==> config.mk <==
export PLATFORM = ihp-sg13g2
export DESIGN_NAME = motor_cmd_arbiter
export DESIGN_NICKNAME = d
export VERILOG_FILES = /design/src/rtl/robot_pkg.sv /design/src/rtl/sync2.sv /design/src/rtl/motor_cmd_arbiter.sv
export SDC_FILE = /design/constraint.sdc
export NUM_CORES = 1
export LEC_CHECK = 0
export BUFFER_PORTS_ARGS = -buffer_cell sg13g2_buf_2
export CAP_MARGIN = 20
export CORE_AREA = 25 25 186 173
export CTS_CLUSTER_SIZE = 6
export DETAILED_ROUTE_END_ITERATION = 8
export DIE_AREA = 0 0 211 198
export GPL_TIMING_DRIVEN = 0
export PLACE_DENSITY = 0.59
export SETUP_SLACK_MARGIN = 0.2
export SYNTH_ARGS = -nofsm -noshare
export SYNTH_HDL_FRONTEND = slang
export SYNTH_SLANG_ARGS = --single-unit
export TNS_END_PERCENT = 100
==> constraint.sdc <==
create_clock -name clk -period 3.1 [get_ports clk]
set_input_delay 0.155 -clock clk [delete_from_list [all_inputs] [get_ports clk]]
set_output_delay 0.155 -clock clk [all_outputs]
set_load 0.05 [all_outputs]
==> src/rtl/robot_pkg.sv <==
// Shared drive-command codes and arbiter mode encoding for the robot datapath.
package robot_pkg;

  typedef enum logic [4:0] {
    STOP  = 5'b00000,
    FWD   = 5'b00001,
    REV   = 5'b00010,
    LEFT  = 5'b00100,
    RIGHT = 5'b01000,
    SPIN  = 5'b10000
  } motor_cmd_t;

  typedef enum logic [1:0] {
    AUTO   = 2'd0,
    MANUAL = 2'd1,
    SAFETY = 2'd2
  } arb_mode_t;

  localparam int unsigned CMD_W = 5;

  // True for the six defined drive codes; anything else is driven as STOP.
  function automatic logic cmd_is_valid(input logic [CMD_W-1:0] c);
    return (c == STOP) || (c == FWD) || (c == REV) ||
           (c == LEFT) || (c == RIGHT) || (c == SPIN);
  endfunction

endpackage

==> src/rtl/sync2.sv <==
// Two-flop synchronizer for a single asynchronous level input.
module sync2 (
  input  logic clk,
  input  logic reset,
  input  logic d,
  output logic q
);

  logic meta_q, meta_d;
  logic sync_q, sync_d;

  always_comb begin
    meta_d = d;
    sync_d = meta_q;
  end

  always_ff @(posedge clk) begin
    if (reset) begin
      meta_q <= 1'b0;
      sync_q <= 1'b0;
    end else begin
      meta_q <= meta_d;
      sync_q <= sync_d;
    end
  end

  assign q = sync_q;

endmodule

==> src/rtl/motor_cmd_arbiter.sv <==
// Selects the motor drive command from safety, IR-manual and autonomous sources
// and inserts a STOP dead time on every direct direction change.
module motor_cmd_arbiter
  import robot_pkg::*;
#(
  parameter int unsigned MANUAL_HOLD  = 25_000_000,
  parameter int unsigned DEAD_CYCLES  = 500_000,
  parameter int unsigned CLEAR_CYCLES = 2_500_000
) (
  input  logic       clk,
  input  logic       reset,
  input  logic [4:0] fsm_cmd,
  input  logic       ir_valid,
  input  logic [4:0] ir_cmd,
  input  logic       proximity,
  output logic [4:0] motor_cmd,
  output logic [1:0] mode,
  output logic       dead_active
);

  localparam int unsigned MW = (MANUAL_HOLD  > 0) ? $clog2(MANUAL_HOLD + 1)  : 1;
  localparam int unsigned DW = (DEAD_CYCLES  > 0) ? $clog2(DEAD_CYCLES + 1)  : 1;
  localparam int unsigned CW = (CLEAR_CYCLES > 0) ? $clog2(CLEAR_CYCLES + 1) : 1;

  typedef enum logic [0:0] {RUN = 1'b0, DEAD = 1'b1} state_t;

  logic          prox_s;
  logic [4:0]    ir_cmd_q, ir_cmd_d;
  logic [MW-1:0] manual_cnt_q, manual_cnt_d;
  logic [CW-1:0] clear_cnt_q, clear_cnt_d;
  logic [DW-1:0] dead_cnt_q, dead_cnt_d;
  state_t        state_q, state_d;
  logic [4:0]    motor_cmd_q, motor_cmd_d;
  arb_mode_t     mode_q, mode_d;
  logic          dead_active_q, dead_active_d;

  logic          manual_active;
  logic          fwd_blocked;
  logic [4:0]    req;
  logic [4:0]    target;

  sync2 u_prox_sync (
    .clk   (clk),
    .reset (reset),
    .d     (proximity),
    .q     (prox_s)
  );

  // Manual latch and safety clear-hold counters; a reload beats a decrement.
  always_comb begin
    ir_cmd_d     = ir_cmd_q;
    manual_cnt_d = manual_cnt_q;
    clear_cnt_d  = clear_cnt_q;
    if (ir_valid) begin
      ir_cmd_d     = ir_cmd;
      manual_cnt_d = MW'(MANUAL_HOLD);
    end else if (manual_cnt_q != '0) begin
      manual_cnt_d = manual_cnt_q - MW'(1);
    end
    if (prox_s) begin
      clear_cnt_d = CW'(CLEAR_CYCLES);
    end else if (clear_cnt_q != '0) begin
      clear_cnt_d = clear_cnt_q - CW'(1);
    end
  end

  // Request/target selection and next mode.
  always_comb begin
    manual_active = (manual_cnt_q != '0);
    fwd_blocked   = prox_s | (clear_cnt_q != '0);
    req           = manual_active ? ir_cmd_q : fsm_cmd;
    target        = req;
    if (!cmd_is_valid(req) || ((req == FWD) && fwd_blocked)) begin
      target = STOP;
    end
    if (fwd_blocked && (req == FWD)) begin
      mode_d = SAFETY;
    end else if (manual_active) begin
      mode_d = MANUAL;
    end else begin
      mode_d = AUTO;
    end
  end

  // Output FSM: direct changes through STOP are immediate, reversals get dead time.
  always_comb begin
    state_d     = state_q;
    motor_cmd_d = motor_cmd_q;
    dead_cnt_d  = dead_cnt_q;
    case (state_q)
      RUN: begin
        if (target != motor_cmd_q) begin
          if ((target == STOP) || (motor_cmd_q == STOP)) begin
            motor_cmd_d = target;
          end else begin
            motor_cmd_d = STOP;
            dead_cnt_d  = DW'(DEAD_CYCLES - 1);
            state_d     = DEAD;
          end
        end
      end
      DEAD: begin
        if (dead_cnt_q != '0) begin
          dead_cnt_d = dead_cnt_q - DW'(1);
        end else begin
          motor_cmd_d = target;
          state_d     = RUN;
        end
      end
      default: begin
        motor_cmd_d = STOP;
        state_d     = RUN;
      end
    endcase
    dead_active_d = (state_d == DEAD);
  end

  always_ff @(posedge clk) begin
    if (reset) begin
      ir_cmd_q      <= '0;
      manual_cnt_q  <= '0;
      clear_cnt_q   <= '0;
      dead_cnt_q    <= '0;
      state_q       <= RUN;
      motor_cmd_q   <= STOP;
      mode_q        <= AUTO;
      dead_active_q <= 1'b0;
    end else begin
      ir_cmd_q      <= ir_cmd_d;
      manual_cnt_q  <= manual_cnt_d;
      clear_cnt_q   <= clear_cnt_d;
      dead_cnt_q    <= dead_cnt_d;
      state_q       <= state_d;
      motor_cmd_q   <= motor_cmd_d;
      mode_q        <= mode_d;
      dead_active_q <= dead_active_d;
    end
  end

  assign motor_cmd   = motor_cmd_q;
  assign mode        = mode_q;
  assign dead_active = dead_active_q;

endmodule

==> ihp-sg13g2_excerpts/config.mk <==
# From ihp-sg13g2/config.mk (excerpt)
# The design's config.mk overrides what is set with ?=.
export DONT_USE_CELLS += \
sg13g2_lgcp_1 \
sg13g2_sighold \
sg13g2_slgcp_1 \
sg13g2_dfrbp_2
export IO_PLACER_V ?= Metal2
export IO_PLACER_H ?= Metal3
export MIN_ROUTING_LAYER    ?= Metal2
export MAX_ROUTING_LAYER    ?= Metal5
==> ihp-sg13g2_excerpts/tech.lef <==
# From ihp-sg13g2/lef/sg13g2_tech.lef (excerpt)
LAYER Metal2
  TYPE ROUTING ;
  DIRECTION VERTICAL ;
  PITCH 0.48 ;
  WIDTH 0.20 ;
END Metal2
LAYER Metal3
  TYPE ROUTING ;
  DIRECTION HORIZONTAL ;
  PITCH 0.42 ;
  WIDTH 0.20 ;
END Metal3
LAYER Metal4
  TYPE ROUTING ;
  DIRECTION VERTICAL ;
  PITCH 0.48 ;
  WIDTH 0.20 ;
END Metal4
LAYER Metal5
  TYPE ROUTING ;
  DIRECTION HORIZONTAL ;
  PITCH 0.42 ;
  WIDTH 0.20 ;
END Metal5
# From ihp-sg13g2/lef/sg13g2_stdcell.lef (excerpt)
SITE CoreSite
  CLASS CORE ;
  SIZE 0.48 BY 3.78 ;
END CoreSite
==> ihp-sg13g2_excerpts/setRC.tcl <==
# From ihp-sg13g2/setRC.tcl (excerpt)
# kohm/um and pF/um, for estimates until the routed wires are extracted.
set_layer_rc -layer Metal2 -resistance 2.53519E-03 -capacitance 1.69121E-04
set_layer_rc -layer Metal3 -resistance 1.54329E-03 -capacitance 1.82832E-04
set_layer_rc -layer Metal4 -resistance 6.31424E-04 -capacitance 1.66454E-04
set_layer_rc -layer Metal5 -resistance 6.84051E-04 -capacitance 8.57431E-05
set_wire_rc -signal -resistance 2.07259E-03 -capacitance 1.73072E-04
set_wire_rc -clock -resistance 2.48603E-03 -capacitance 1.44812E-04
==> ihp-sg13g2_excerpts/cells.lib <==
/* Excerpt of the cell library that the flow read, with its values unchanged. Cells: for some kinds
   of gate, the type with the most instances after synthesis (run 1). Some cells of the worst setup
   path after synthesis (run 1) are included. Delay tables are given for some arcs of that path, cut
   to the rows and columns near its slews and loads. Of an arc's conditions, only those that set its
   delay on the path are kept. The other tables are samples, cut to their first index points.
   Everything else is left out. */
/* ihp-sg13g2/lib/sg13g2_stdcell_typ_1p20V_25C.lib */
library (sg13g2_stdcell_typ_1p20V_25C) {
  delay_model : table_lookup;
  capacitive_load_unit (1,pf);
  leakage_power_unit : "1pW";
  time_unit : "1ns";
  voltage_unit : "1V";
  nom_temperature : 25;
  nom_voltage : 1.2;
  operating_conditions (sg13g2_stdcell_typ_1p20V_25C) {
    process : 1;
    temperature : 25;
    voltage : 1.2;
  }
  power_lut_template (POWER_7x7ds1) {
    variable_1 : input_transition_time;
    variable_2 : total_output_net_capacitance;
  }
  lu_table_template (TIMING_DELAY_7x7ds1) {
    variable_1 : input_net_transition;
    variable_2 : total_output_net_capacitance;
  }
  power_lut_template (passive_POWER_7x1ds1) {
    variable_1 : input_transition_time;
  }
  cell (sg13g2_a21oi_1) {
    area : 9.072;
    cell_leakage_power : 114.477;
    pin (Y) {
      direction : "output";
      function : "!((A1*A2)+B1)";
      max_capacitance : 0.3;
      internal_power () {
        related_pin : "B1";
        rise_power (POWER_7x7ds1) {
          index_1 ("0.0186, 0.0966, 0.174");
          index_2 ("0.001, 0.0234, 0.039");
          values ( \
            "0.00220478, 0.00264468, 0.0026041", \
            "0.00214634, 0.00240001, 0.00244723", \
            "0.00229774, 0.00232475, 0.00238325" \
          );
        }
      }
    }
    pin (A1) {
      direction : "input";
      capacitance : 0.00301392;
    }
    pin (A2) {
      direction : "input";
      capacitance : 0.00304949;
    }
    pin (B1) {
      direction : "input";
      capacitance : 0.00287829;
    }
  }
  cell (sg13g2_a22oi_1) {
    area : 10.8486;
    pin (Y) {
      direction : "output";
      function : "!((A1*A2)+(B1*B2))";
      max_capacitance : 0.3;
      timing () {
        related_pin : "A2";
        timing_sense : negative_unate;
        timing_type : combinational;
        when : "(A1 * B1)";
        cell_rise (TIMING_DELAY_7x7ds1) {
          index_1 ("0.0186, 0.0966");
          index_2 ("0.001, 0.0234");
          values ( \
            "0.0613914, 0.19217", \
            "0.0914372, 0.225951" \
          );
        }
      }
    }
    pin (A1) {
      direction : "input";
      capacitance : 0.00310361;
    }
    pin (A2) {
      direction : "input";
      capacitance : 0.00309569;
    }
    pin (B1) {
      direction : "input";
      capacitance : 0.00303787;
    }
    pin (B2) {
      direction : "input";
      capacitance : 0.00301539;
    }
  }
  cell (sg13g2_buf_2) {
    area : 9.072;
    pin (X) {
      direction : "output";
      function : "A";
      max_capacitance : 0.6;
      timing () {
        related_pin : "A";
        timing_sense : positive_unate;
        timing_type : combinational;
        cell_rise (TIMING_DELAY_7x7ds1) {
          index_1 ("0.0186, 0.0966, 0.174");
          index_2 ("0.001, 0.0468");
          values ( \
            "0.0560683, 0.126202", \
            "0.0935084, 0.164723", \
            "0.117733, 0.190429" \
          );
        }
      }
    }
    pin (A) {
      direction : "input";
      capacitance : 0.00261926;
    }
  }
  cell (sg13g2_dfrbpq_1) {
    area : 48.9888;
    cell_leakage_power : 510.516;
    pin (Q) {
      direction : "output";
      function : "IQ";
      max_capacitance : 0.3;
      timing () {
        related_pin : "CLK";
        timing_sense : non_unate;
        timing_type : rising_edge;
        cell_fall (TIMING_DELAY_7x7ds1) {
          index_1 ("0.0186, 0.0966");
          index_2 ("0.001, 0.0234, 0.039");
          values ( \
            "0.154285, 0.209118, 0.243731", \
            "0.191894, 0.246853, 0.281603" \
          );
        }
      }
    }
    pin (CLK) {
      direction : "input";
      capacitance : 0.00276968;
      internal_power () {
        rise_power (passive_POWER_7x1ds1) {
          index_1 ("0.0186, 0.0966");
          values ( \
            "0.0110468, 0.0106605" \
          );
        }
      }
    }
    pin (D) {
      direction : "input";
      capacitance : 0.00141962;
    }
    pin (RESET_B) {
      direction : "input";
      capacitance : 0.00508666;
    }
    ff (IQ,IQN) {
      clear : "RESET_B'";
      clocked_on : "CLK";
      next_state : "D";
    }
  }
  cell (sg13g2_mux2_1) {
    area : 18.144;
    pin (X) {
      direction : "output";
      function : "(!S*A0)+(S*A1)";
      max_capacitance : 0.3;
      timing () {
        related_pin : "S";
        timing_sense : negative_unate;
        timing_type : combinational;
        when : "(A0 * !A1)";
        cell_fall (TIMING_DELAY_7x7ds1) {
          index_1 ("0.0186, 0.0966, 0.174, 0.3294");
          index_2 ("0.001, 0.0234");
          values ( \
            "0.138607, 0.204684", \
            "0.171992, 0.237997", \
            "0.193266, 0.259153", \
            "0.223782, 0.289763" \
          );
        }
      }
    }
    pin (A0) {
      direction : "input";
      capacitance : 0.00278055;
    }
    pin (A1) {
      direction : "input";
      capacitance : 0.00288461;
    }
    pin (S) {
      direction : "input";
      capacitance : 0.00505031;
    }
  }
  cell (sg13g2_nand2_1) {
    area : 7.2576;
    cell_leakage_power : 81.2456;
    pin (Y) {
      direction : "output";
      function : "!(A*B)";
      max_capacitance : 0.3;
    }
    pin (A) {
      direction : "input";
      capacitance : 0.00288593;
    }
    pin (B) {
      direction : "input";
      capacitance : 0.00297812;
    }
  }
  cell (sg13g2_nand4_1) {
    area : 10.8864;
    pin (Y) {
      direction : "output";
      function : "!(A*B*C*D)";
      max_capacitance : 0.3;
      timing () {
        related_pin : "B";
        timing_sense : negative_unate;
        timing_type : combinational;
        cell_fall (TIMING_DELAY_7x7ds1) {
          index_1 ("0.0966, 0.174, 0.3294");
          index_2 ("0.001, 0.0234");
          values ( \
            "0.0971045, 0.281225", \
            "0.115536, 0.311595", \
            "0.142168, 0.366828" \
          );
        }
      }
    }
    pin (A) {
      direction : "input";
      capacitance : 0.00287103;
    }
    pin (B) {
      direction : "input";
      capacitance : 0.00301034;
    }
    pin (C) {
      direction : "input";
      capacitance : 0.00302907;
    }
    pin (D) {
      direction : "input";
      capacitance : 0.00299934;
    }
  }
  cell (sg13g2_nor2_1) {
    area : 7.2576;
    cell_leakage_power : 82.9235;
    pin (Y) {
      direction : "output";
      function : "!(A+B)";
      max_capacitance : 0.3;
    }
    pin (A) {
      direction : "input";
      capacitance : 0.00304068;
    }
    pin (B) {
      direction : "input";
      capacitance : 0.00291906;
    }
  }
  cell (sg13g2_nor4_2) {
    area : 21.7728;
    pin (Y) {
      direction : "output";
      function : "!(A+B+C+D)";
      max_capacitance : 0.6;
      timing () {
        related_pin : "A";
        timing_sense : negative_unate;
        timing_type : combinational;
        cell_rise (TIMING_DELAY_7x7ds1) {
          index_1 ("0.0186, 0.0966");
          index_2 ("0.001, 0.0468, 0.078");
          values ( \
            "0.111204, 0.386114, 0.570494", \
            "0.13666, 0.41212, 0.597162" \
          );
        }
      }
    }
    pin (A) {
      direction : "input";
      capacitance : 0.00575888;
    }
    pin (B) {
      direction : "input";
      capacitance : 0.00571716;
    }
    pin (C) {
      direction : "input";
      capacitance : 0.00567206;
    }
    pin (D) {
      direction : "input";
      capacitance : 0.00553397;
    }
  }
  cell (sg13g2_o21ai_1) {
    area : 9.072;
    pin (Y) {
      direction : "output";
      function : "!((A1+A2)*B1)";
      max_capacitance : 0.3;
      timing () {
        related_pin : "A2";
        timing_sense : negative_unate;
        timing_type : combinational;
        cell_rise (TIMING_DELAY_7x7ds1) {
          index_1 ("0.0186, 0.0966");
          index_2 ("0.001, 0.0234");
          values ( \
            "0.0584838, 0.216364", \
            "0.0878974, 0.251992" \
          );
        }
      }
    }
    pin (A1) {
      direction : "input";
      capacitance : 0.00337155;
    }
    pin (A2) {
      direction : "input";
      capacitance : 0.0033406;
    }
    pin (B1) {
      direction : "input";
      capacitance : 0.00320963;
    }
  }
}
---- Cells and area after synthesis (run 1), for the excerpt's cell types ----
instances and area
  library cell      count  total area (um2)
  dfrbpq_1          81     3968.1
  nor2_1            51     370.1
  a21oi_1           50     453.6
  nand2_1           30     217.7
  o21ai_1           25     226.8
  mux2_1            9      163.3
  a22oi_1           7      75.9
  nand4_1           5      54.4
  nor4_2            3      65.3
  buf_2             1      9.1
  other types (20)  240    2395.0
  all cells         502    7999.4

---- Worst setup path after synthesis (run 1), arc by arc ----
No wires, ideal clock.
start of the path
  path kind ............................... register to register
  launch clock arrival .................... 0.0000 ns
arc by arc
  library cell  timing arc  transitions   slew at the input (ns)  fanout  load (pF)  cell delay (ns)  arrival at the output (ns)
  dfrbpq_1      CLK -> Q    rise -> fall  0.0000                  4       0.0152     0.1801           0.1801
  nor4_2        A -> Y      fall -> rise  0.0552                  2       0.0062     0.1544           0.3345
  nand4_1       B -> Y      rise -> fall  0.1166                  4       0.0132     0.2039           0.5384
  nor4_2        B -> Y      fall -> rise  0.1840                  5       0.0181     0.2550           0.7934
  mux2_1        S -> X      rise -> fall  0.2182                  2       0.0059     0.2163           1.0097
  a22oi_1       A2 -> Y     fall -> rise  0.0446                  1       0.0031     0.0839           1.0936
  nand4_1       D -> Y      rise -> fall  0.0874                  1       0.0036     0.1263           1.2199
  buf_4         A -> X      fall -> fall  0.0849                  7       0.0240     0.1104           1.3303
  o21ai_1       A2 -> Y     fall -> rise  0.0351                  1       0.0027     0.0765           1.4068
  buf_2         A -> X      rise -> rise  0.0684                  5       0.0255     0.1179           1.5247
  mux2_1        S -> X      rise -> fall  0.0638                  1       0.0014     0.1592           1.6839
at the end point
  arrival ................................. 1.6839 ns
  data required time ...................... 2.9782 ns
  setup slack ............................. 1.2943 ns

==> impl_metrics.py, run 1 <==
metrics = {
    "critical_path": {
        "critPathKind": "register to register",
        "crit_fanout": 7,
        "slowest_delay_ns": 0.35,
        "crit_slowest_cell": "nor4_2",
        "cp_num_cells": 10,
        "worst-path-buf-inv": 2,
        "arrival_ns": 2.31,
        "worstSetupEndpointType": "register",
        "critPathRequiredTime_ns": 3.28,
        "ff2ff_setup_slack_ns": 0.96,
        "start_kind": "register",
        "cpLargestDelayFamily": "simple AND/OR/NAND/NOR gates",
        "path_cells": "nor4_2 > nand4_1 > nor4_2 > mux2_1 > o21ai_1 > nand4_1 > buf_4 > o21ai_1 > buf_2 > mux2_1",
        "ff2ff_path_depth": 10,
    },
    "pwr": {
        "p_sw_uw": 690,
        "power.share.sequential_pct": 50.5,
        "leakage_uw": 0.874,
        "powerDensity_nw_per_um2": 339,
        "finalPower_uw": 3300,
        "ir_drop_uv": 3740,
        "p_comb_share_pct": 15.0,
        "clock_power_share_pct": 34.6,
        "p_sw_share_pct": 20.9,
        "p_int_uw": 2610,
    },
    "synthesis": {
        "netlist_instances": 502,
        "synth_area_um2": 8000,
        "ys_seq_area_share_pct": 49.6,
        "ys.flop_type": "dfrbpq_1",
        "ys_ff_latch": 81,
        "synth_warnings": 1,
        "synth.avg_cell_area_um2": 15.9,
        "yosysUniqueCellTypes": 30,
    },
    "floorplanning": {
        "n_tap_cell": 0,
        "io_pins": 22,
        "die_area_um2": 41800,
        "num_rows": 38,
        "fp.coreArea_um2": 23000,
        "fp.dieH_um": 198,
        "die_w_um": 211,
        "initial_core_util_pct": 34.7,
    },
    "placement": {
        "place_inst": 618,
        "dp_hpwl_um": 10700,
        "io_buffers": 19,
        "gp_congestion": 0.494,
    },
    "clock_network": {
        "htree_levels": 4,
        "cts_tree": "done",
        "cts.sinks": 81,
        "clkTransAtPathRegs_ns": 0.03,
        "insertion_delay_ns": 0.29,
        "clock_path_buffers": 2,
        "hold_buffers": 1,
        "cts_buffers": 17,
        "post-cts-setup-buffer-count": 0,
        "post_cts_resized": 0,
        "cts-root-buf": "buf_8",
    },
    "drt": {
        "ant_nets": 0,
        "drcViolationCount": 0,
        "wl_per_cell_um": 21.3,
        "drt_iter0_markers": 163,
        "vias_per_cell": 5.61,
        "wl_metal2_um": 7630,
        "wl_metal4_um": 141,
        "routed_wl_um": 13900,
        "vias": 3654,
        "drt_first_pass_iters": 4,
        "wl_metal3_um": 6090,
    },
    "job": {
        "cap_violations": 0,
    },
    "sta": {
        "min_period_ns": 2.14,
        "relSlewSlack_pct": 87.1,
        "rsz0062_at_grt": "false",
        "drv_fanout": 1,
        "drv_slew": 0,
        "finalHoldViolCount": 0,
        "setup_tns_ns": 0,
        "fin_crit_sh_pct": 69.0,
        "max_clock_freq_ghz": 0.468,
        "worst_pin_slew_ns": 0.323,
        "fin_skew_ns": 0.00226,
        "setup_viol": 0,
    },
    "global_route": {
        "grt-ovfl-total": 0,
        "grt_pass1_vias": 3818,
        "grtUsageTotal_pct": 4.70,
        "antenna_found_initial": 0,
        "grt_first_pass_wirelength_um": 23300,
        "grt_max_degree": 17,
    },
    "hold_path": {
        "hp-class": "input pin to register",
        "hold_path_depth": 3,
    },
    "status": {
        "run_status": "finished with violations",
        "violations": "max-fanout violations",
    },
    "cells_and_area": {
        "nNetsFinal": 652,
        "final_cell_count_no_fill": 651,
        "diodes": 0,
        "areaGrowthSynthToFinish_pct": 21.5,
        "drive_above_1_share_pct": 6.91,
    },
}
[final cells by class]
type | count | area [µm²]
clock inverters | 15 | 81.6
inverters | 22 | 120
tie cells | 81 | 588
fillers | 1440 | 13300
flip-flops and latches | 81 | 3970
plain buffers | 25 | 198
clock buffers | 17 | 749
multi-input cells | 373 | 3710
repair buffers | 37 | 312
[kinds of logic (layout without fill, tap and decap cells)]
logic type	count (synthesis)	after routing	synth area share, %
AOI/OAI and AO/OA	94	94	11.5
buffers and inverters	47	116	3.97
and+or+nand+nor	245	245	28.2
muxes	9	9	2.04
xor gates and xnor gates	25	25	4.54
other	1	81	0.0907
DFF	81	81	49.6
[power groups by stage]
stage / combinational (µW) / clock [µW] / sequential, µW
6_report: 494 / 1140 / 1660
5_1_grt: 556 / 1210 / 1680
4_1_cts: 496 / 1170 / 1660
3_5_place_dp: 490 / 0 / 1680
3_3_place_gp: 473 / 0 / 1670
2_1_floorplan: 394 / 0 / 1660
[cell usage in the layout (no fill, tap or decap), drive strengths merged]
cell          n
a21o          5
a21oi        52
a221oi        5
a22oi         7
and2          4
buf          78
dfrbpq       81
dlygate4sd3   1
inv          37
mux2          9
nand2        30
nand2b       20
nand3        12
nand3b       10
nand4         5
nor2         51
nor2b        28
nor3         42
nor4         20
o21ai        25
or2           8
or3          11
or4           4
tiehi        81
xnor2        17
xor2          8
[worst min-delay path, delay by kind of cell]
| kind | cells | cell delay, ns |
|---|---|---|
| AND/OR/NAND/NOR | 1 | 0.03 |
| AO/OA/AOI/OAI | 1 | 0.05 |
| buffers and inverters | 1 | 0.06 |
[sequential cells by signal (all words and copies together) (netlist names)]
register / flops
manual_cnt_q: 25
clear_cnt_q: 22
dead_cnt_q: 19
ir_cmd_q: 5
motor_cmd: 5
mode: 2
dead_active: 1
u_prox_sync.meta_q: 1
u_prox_sync.q: 1
[Yosys cell counts (8+ instances only)]
library cell / n / area (µm²)
dfrbpq_1: 81 / 3970
nor2_1: 51 / 370
a21oi_1: 50 / 454
nor3_1: 41 / 372
nand2_1: 30 / 218
nor2b_1: 28 / 254
o21ai_1: 25 / 227
buf_1: 22 / 160
inv_1: 22 / 120
nand2b_1: 20 / 181
nor4_1: 17 / 185
xnor2_1: 17 / 247
nand3_1: 12 / 109
or3_1: 11 / 140
nand3b_1: 10 / 127
mux2_1: 9 / 163
or2_1: 8 / 72.6
xor2_1: 8 / 116
[metrics by stage]
stage | cell area (µm²) | utilization, % | hold slack [ns] | setup WS [ns]
global route | 9720 | 42.2 | 0.0214 | 0.726
finish | 9720 | 42.2 | 0.0395 | 0.962
floorplan | 8580 | - | 0.245 | 1.29
global placement | 8750 | 38.0 | 0.251 | 0.989
detailed placement | 8880 | 38.5 | 0.263 | 0.965
CTS | 9720 | 42.2 | 0.0151 | 0.942
[worst paths after layout]
path | start | endpoint
setup / recovery | manual_cnt_q[0] | motor_cmd[4]
hold / removal | ir_cmd[0] | ir_cmd_q[0]
setup reg to reg | manual_cnt_q[0] | motor_cmd[4]
hold reg to reg | u_prox_sync.meta_q | u_prox_sync.q
[per-layer routing]
metal | vias to the layer above | share of wire (%) | track usage, %
Metal2 | 1611 | 55 | 11.8
Metal5 | - | 0 | 0
Metal1 | 2014 | - | -
Metal4 | 0 | 1.0 | 0
Metal3 | 29 | 44 | 7.52
Power figures use the tool's default switching activity.
==> run 2: changes to the inputs <==
Settings changed: ABC_AREA set to 1, PLACE_DENSITY 0.59 to 0.61.
Clock period 3.1 ns to 1.9 ns, I/O delays scaled along.
==> run 2 against run 1 <==
Effect of this change:
- the flow finishes with violations (max-fanout violations, negative setup slack)
- wire length rose by 14%
- worst setup slack got worse by 1.2 ns
- design area grew 13%
- global-route usage is 0.31 points higher
- via count grew 16%
- synthesized cell count increased by 13%
- power rose by 140%
- die area did not move
- non-clock buffer count increased by 90
==> impl_metrics.py, run 2 <==
metrics = {
    "cells_and_area": {
        "final_cell_count_no_fill": 815,
        "final_cell_mix": "buf_1, inv_1, tiehi",
        "layout_commonest_cell": "buf_1",
        "fin_area_um2": 11000,
        "largest_register_ffs": 25,
        "areaGrowthSynthToFinish_pct": 37.5,
        "diodes": 0,
        "reg.largest.list": "manual_cnt_q x25, clear_cnt_q x22, dead_cnt_q x19",
        "drive_above_1_share_pct": 20.9,
        "regMostFlops": "manual_cnt_q",
        "nNetsFinal": 816,
    },
    "global_route": {
        "grtUsageTotal_pct": 5.02,
        "grt_max_degree": 17,
        "grt_pass1_vias": 4217,
        "grt_first_pass_wirelength_um": 25300,
        "antenna_found_initial": 0,
        "grt-ovfl-total": 0,
    },
    "sta": {
        "max_clock_freq_ghz": 0.472,
        "finalHoldViolCount": 0,
        "setup_tns_ns": -4.23,
        "setup_viol": 25,
        "relSlewSlack_pct": 90.6,
        "rsz0062_at_grt": "true",
        "min_period_ns": 2.12,
        "drv_fanout": 1,
        "fin_crit_sh_pct": 112,
        "drv_slew": 0,
        "fin_skew_ns": 0.00549,
        "holdWs_ns": 0.0722,
        "setup_slack_ns": -0.220,
        "worst_pin_slew_ns": 0.235,
    },
    "floorplanning": {
        "n_tap_cell": 0,
        "die_w_um": 211,
        "initial_core_util_pct": 34.6,
        "fp.dieH_um": 198,
        "num_rows": 38,
        "die_area_um2": 41800,
        "io_pins": 22,
        "fp.coreArea_um2": 23000,
    },
    "synthesis": {
        "synthXorXnorAreaFrac_pct": 1.09,
        "synth_warnings": 1,
        "synth_area_leaders": "dfrbpq_1, nand2_1, a21oi_1, nor2_1, inv_1",
        "ys_ff_latch": 81,
        "synth_most_common_cell": "nand2_1",
        "synth_compound_area_share_pct": 9.79,
        "synth_comb_area_leader": "simple AND/OR/NAND/NOR gates",
        "synth.cells.most_frequent": "nand2_1, dfrbpq_1, inv_1",
        "synth_top_area_cell": "dfrbpq_1",
        "netlist_instances": 569,
        "synth_top_area_share_pct": 49.8,
        "synth_simple_gate_area_share_pct": 31.9,
        "synth.area.mux_share_pct": 0,
        "yosysUniqueCellTypes": 28,
        "synth_area_um2": 7970,
        "synth.avg_cell_area_um2": 14.0,
        "ys_seq_area_share_pct": 49.8,
        "ys.flop_type": "dfrbpq_1",
    },
    "drt": {
        "wl_metal4_um": 470,
        "vias_per_cell": 5.22,
        "drcViolationCount": 0,
        "wl_metal2_um": 8800,
        "ant_nets": 0,
        "vias": 4253,
        "drt_iter0_markers": 187,
        "wl_per_cell_um": 19.4,
        "wl_metal3_um": 6520,
        "drt_first_pass_iters": 4,
        "routed_wl_um": 15800,
    },
    "critical_path": {
        "worstSetupEndpointType": "register",
        "arrival_ns": 2.29,
        "start_kind": "register",
        "crit_fanout": 6,
        "critPathKind": "register to register",
        "critPathRequiredTime_ns": 2.07,
    },
    "clock_network": {
        "clock_path_buffers": 2,
        "cts_buffers": 17,
        "clkTransAtPathRegs_ns": 0.03,
        "cts.sinks": 81,
        "insertion_delay_ns": 0.29,
        "cts_tree": "done",
        "htree_levels": 4,
        "cts-root-buf": "buf_8",
    },
    "placement": {
        "gp_congestion": 0.497,
        "detailed_place.area_um2": 8850,
        "place_inst": 685,
        "io_buffers": 20,
        "dp_hpwl_um": 10500,
    },
    "pwr": {
        "p_sw_share_pct": 29.7,
        "finalPower_uw": 7830,
        "p_sw_uw": 2330,
        "p_comb_share_pct": 36.2,
        "powerDensity_nw_per_um2": 715,
        "power.share.sequential_pct": 40.0,
        "leakage_uw": 0.816,
        "clock_power_share_pct": 23.8,
        "p_int_uw": 5500,
        "ir_drop_uv": 24000,
    },
    "status": {
        "run_status": "finished with violations",
        "violations": "max-fanout violations, negative setup slack",
    },
    "hold_path": {
        "hp-class": "input pin to register",
    },
    "job": {
        "cap_violations": 0,
    },
}
[run 2: cell types whose count changed in the layout (fill, tap and decap cells not counted), sizes merged, moves of 11 or more]
cell,change
nand2b,-11
nor4,-20
inv,+56
or3,-11
nand2,+82
nor2,+22
buf,+84
nand3,+22
xnor2,-11
[run 2: what timing repair did]
item | in CTS | in global routing
hold buffers | 7 | 0
pin swaps | 30 | 30
setup buffers | 64 | 27
cloned | 0 | 0
endpoints found under the setup margin | 54 | 45
resized for setup | 61 | 52
endpoints found under the hold margin | 8 | 0
[run 2: worst paths after layout]
| check | from | to | slack (ns) | depth (start not counted) |
|---|---|---|---|---|
| max | manual_cnt_q[5] | motor_cmd[1] | -0.22 | 22 |
| min | ir_valid | ir_cmd_q[3] | 0.07 | 4 |
| max reg2reg | manual_cnt_q[5] | motor_cmd[1] | -0.22 | 22 |
| min reg2reg | u_prox_sync.meta_q | u_prox_sync.q | 0.26 | 1 |
[run 2: per-stage QoR]
stage	setup slack [ns]	utilization [%]
finish	-0.220	47.6
CTS	-0.111	45.7
detailed placement	-0.690	38.4
global placement	-0.336	37.9
global route	-0.387	47.6
floorplan	0.0289	-
[run 2: metal layers]
| metal | share of wire, % | vias to the layer above | GRT usage (%) |
|---|---|---|---|
| Metal5 | 0 | - | 0 |
| Metal4 | 3.0 | 0 | 0.0315 |
| Metal3 | 41 | 114 | 8.09 |
| Metal2 | 56 | 1844 | 12.4 |
| Metal1 | - | 2295 | - |
[run 2: critical path, cell delays in order (launching register included)]
cell and delay (ns):
dfrbpq_2 0.18, nor2_2 0.07, nand2_2 0.05, nor2_2 0.09, nand3_1 0.13, nor2b_2 0.15
nand3_1 0.17, nand2_2 0.08, nand2_2 0.08, nor2b_2 0.10, buf_2 0.10, nand2_2 0.06
buf_1 0.08, buf_1 0.06, buf_1 0.06, buf_1 0.06, buf_1 0.06, buf_1 0.06
buf_1 0.06, buf_1 0.06, nand2b_1 0.08, nand2_1 0.04, nor2b_1 0.09
[run 2: layout make-up]
| cell class | instances | area (µm²) |
|---|---|---|
| Inverter | 78 | 441 |
| Clock buffer | 17 | 749 |
| Multi-Input combinational cell | 391 | 3710 |
| Sequential cell | 81 | 3980 |
| Buffer | 18 | 178 |
| Tie cell | 81 | 588 |
| Timing Repair Buffer | 134 | 1220 |
| Fill cell | 1389 | 12100 |
| Clock inverter | 15 | 81.6 |
[run 2: power groups by stage]
stage	registers (µW)	clock network, µW	logic, µW
2_1_floorplan	3190	0	1530
3_3_place_gp	3130	0	1950
3_5_place_dp	3150	0	2040
4_1_cts	3120	1900	2530
5_1_grt	3170	1970	3130
6_report	3130	1870	2830
[run 2: cell families (layout without fill, tap and decap cells)]
group / Yosys count / count (layout)
and+or+nand+nor: 302 / 302
DFF: 81 / 81
buffers and inverters: 96 / 262
xor gates and xnor gates: 6 / 6
AOI/OAI and AO/OA: 83 / 83
other: 1 / 81
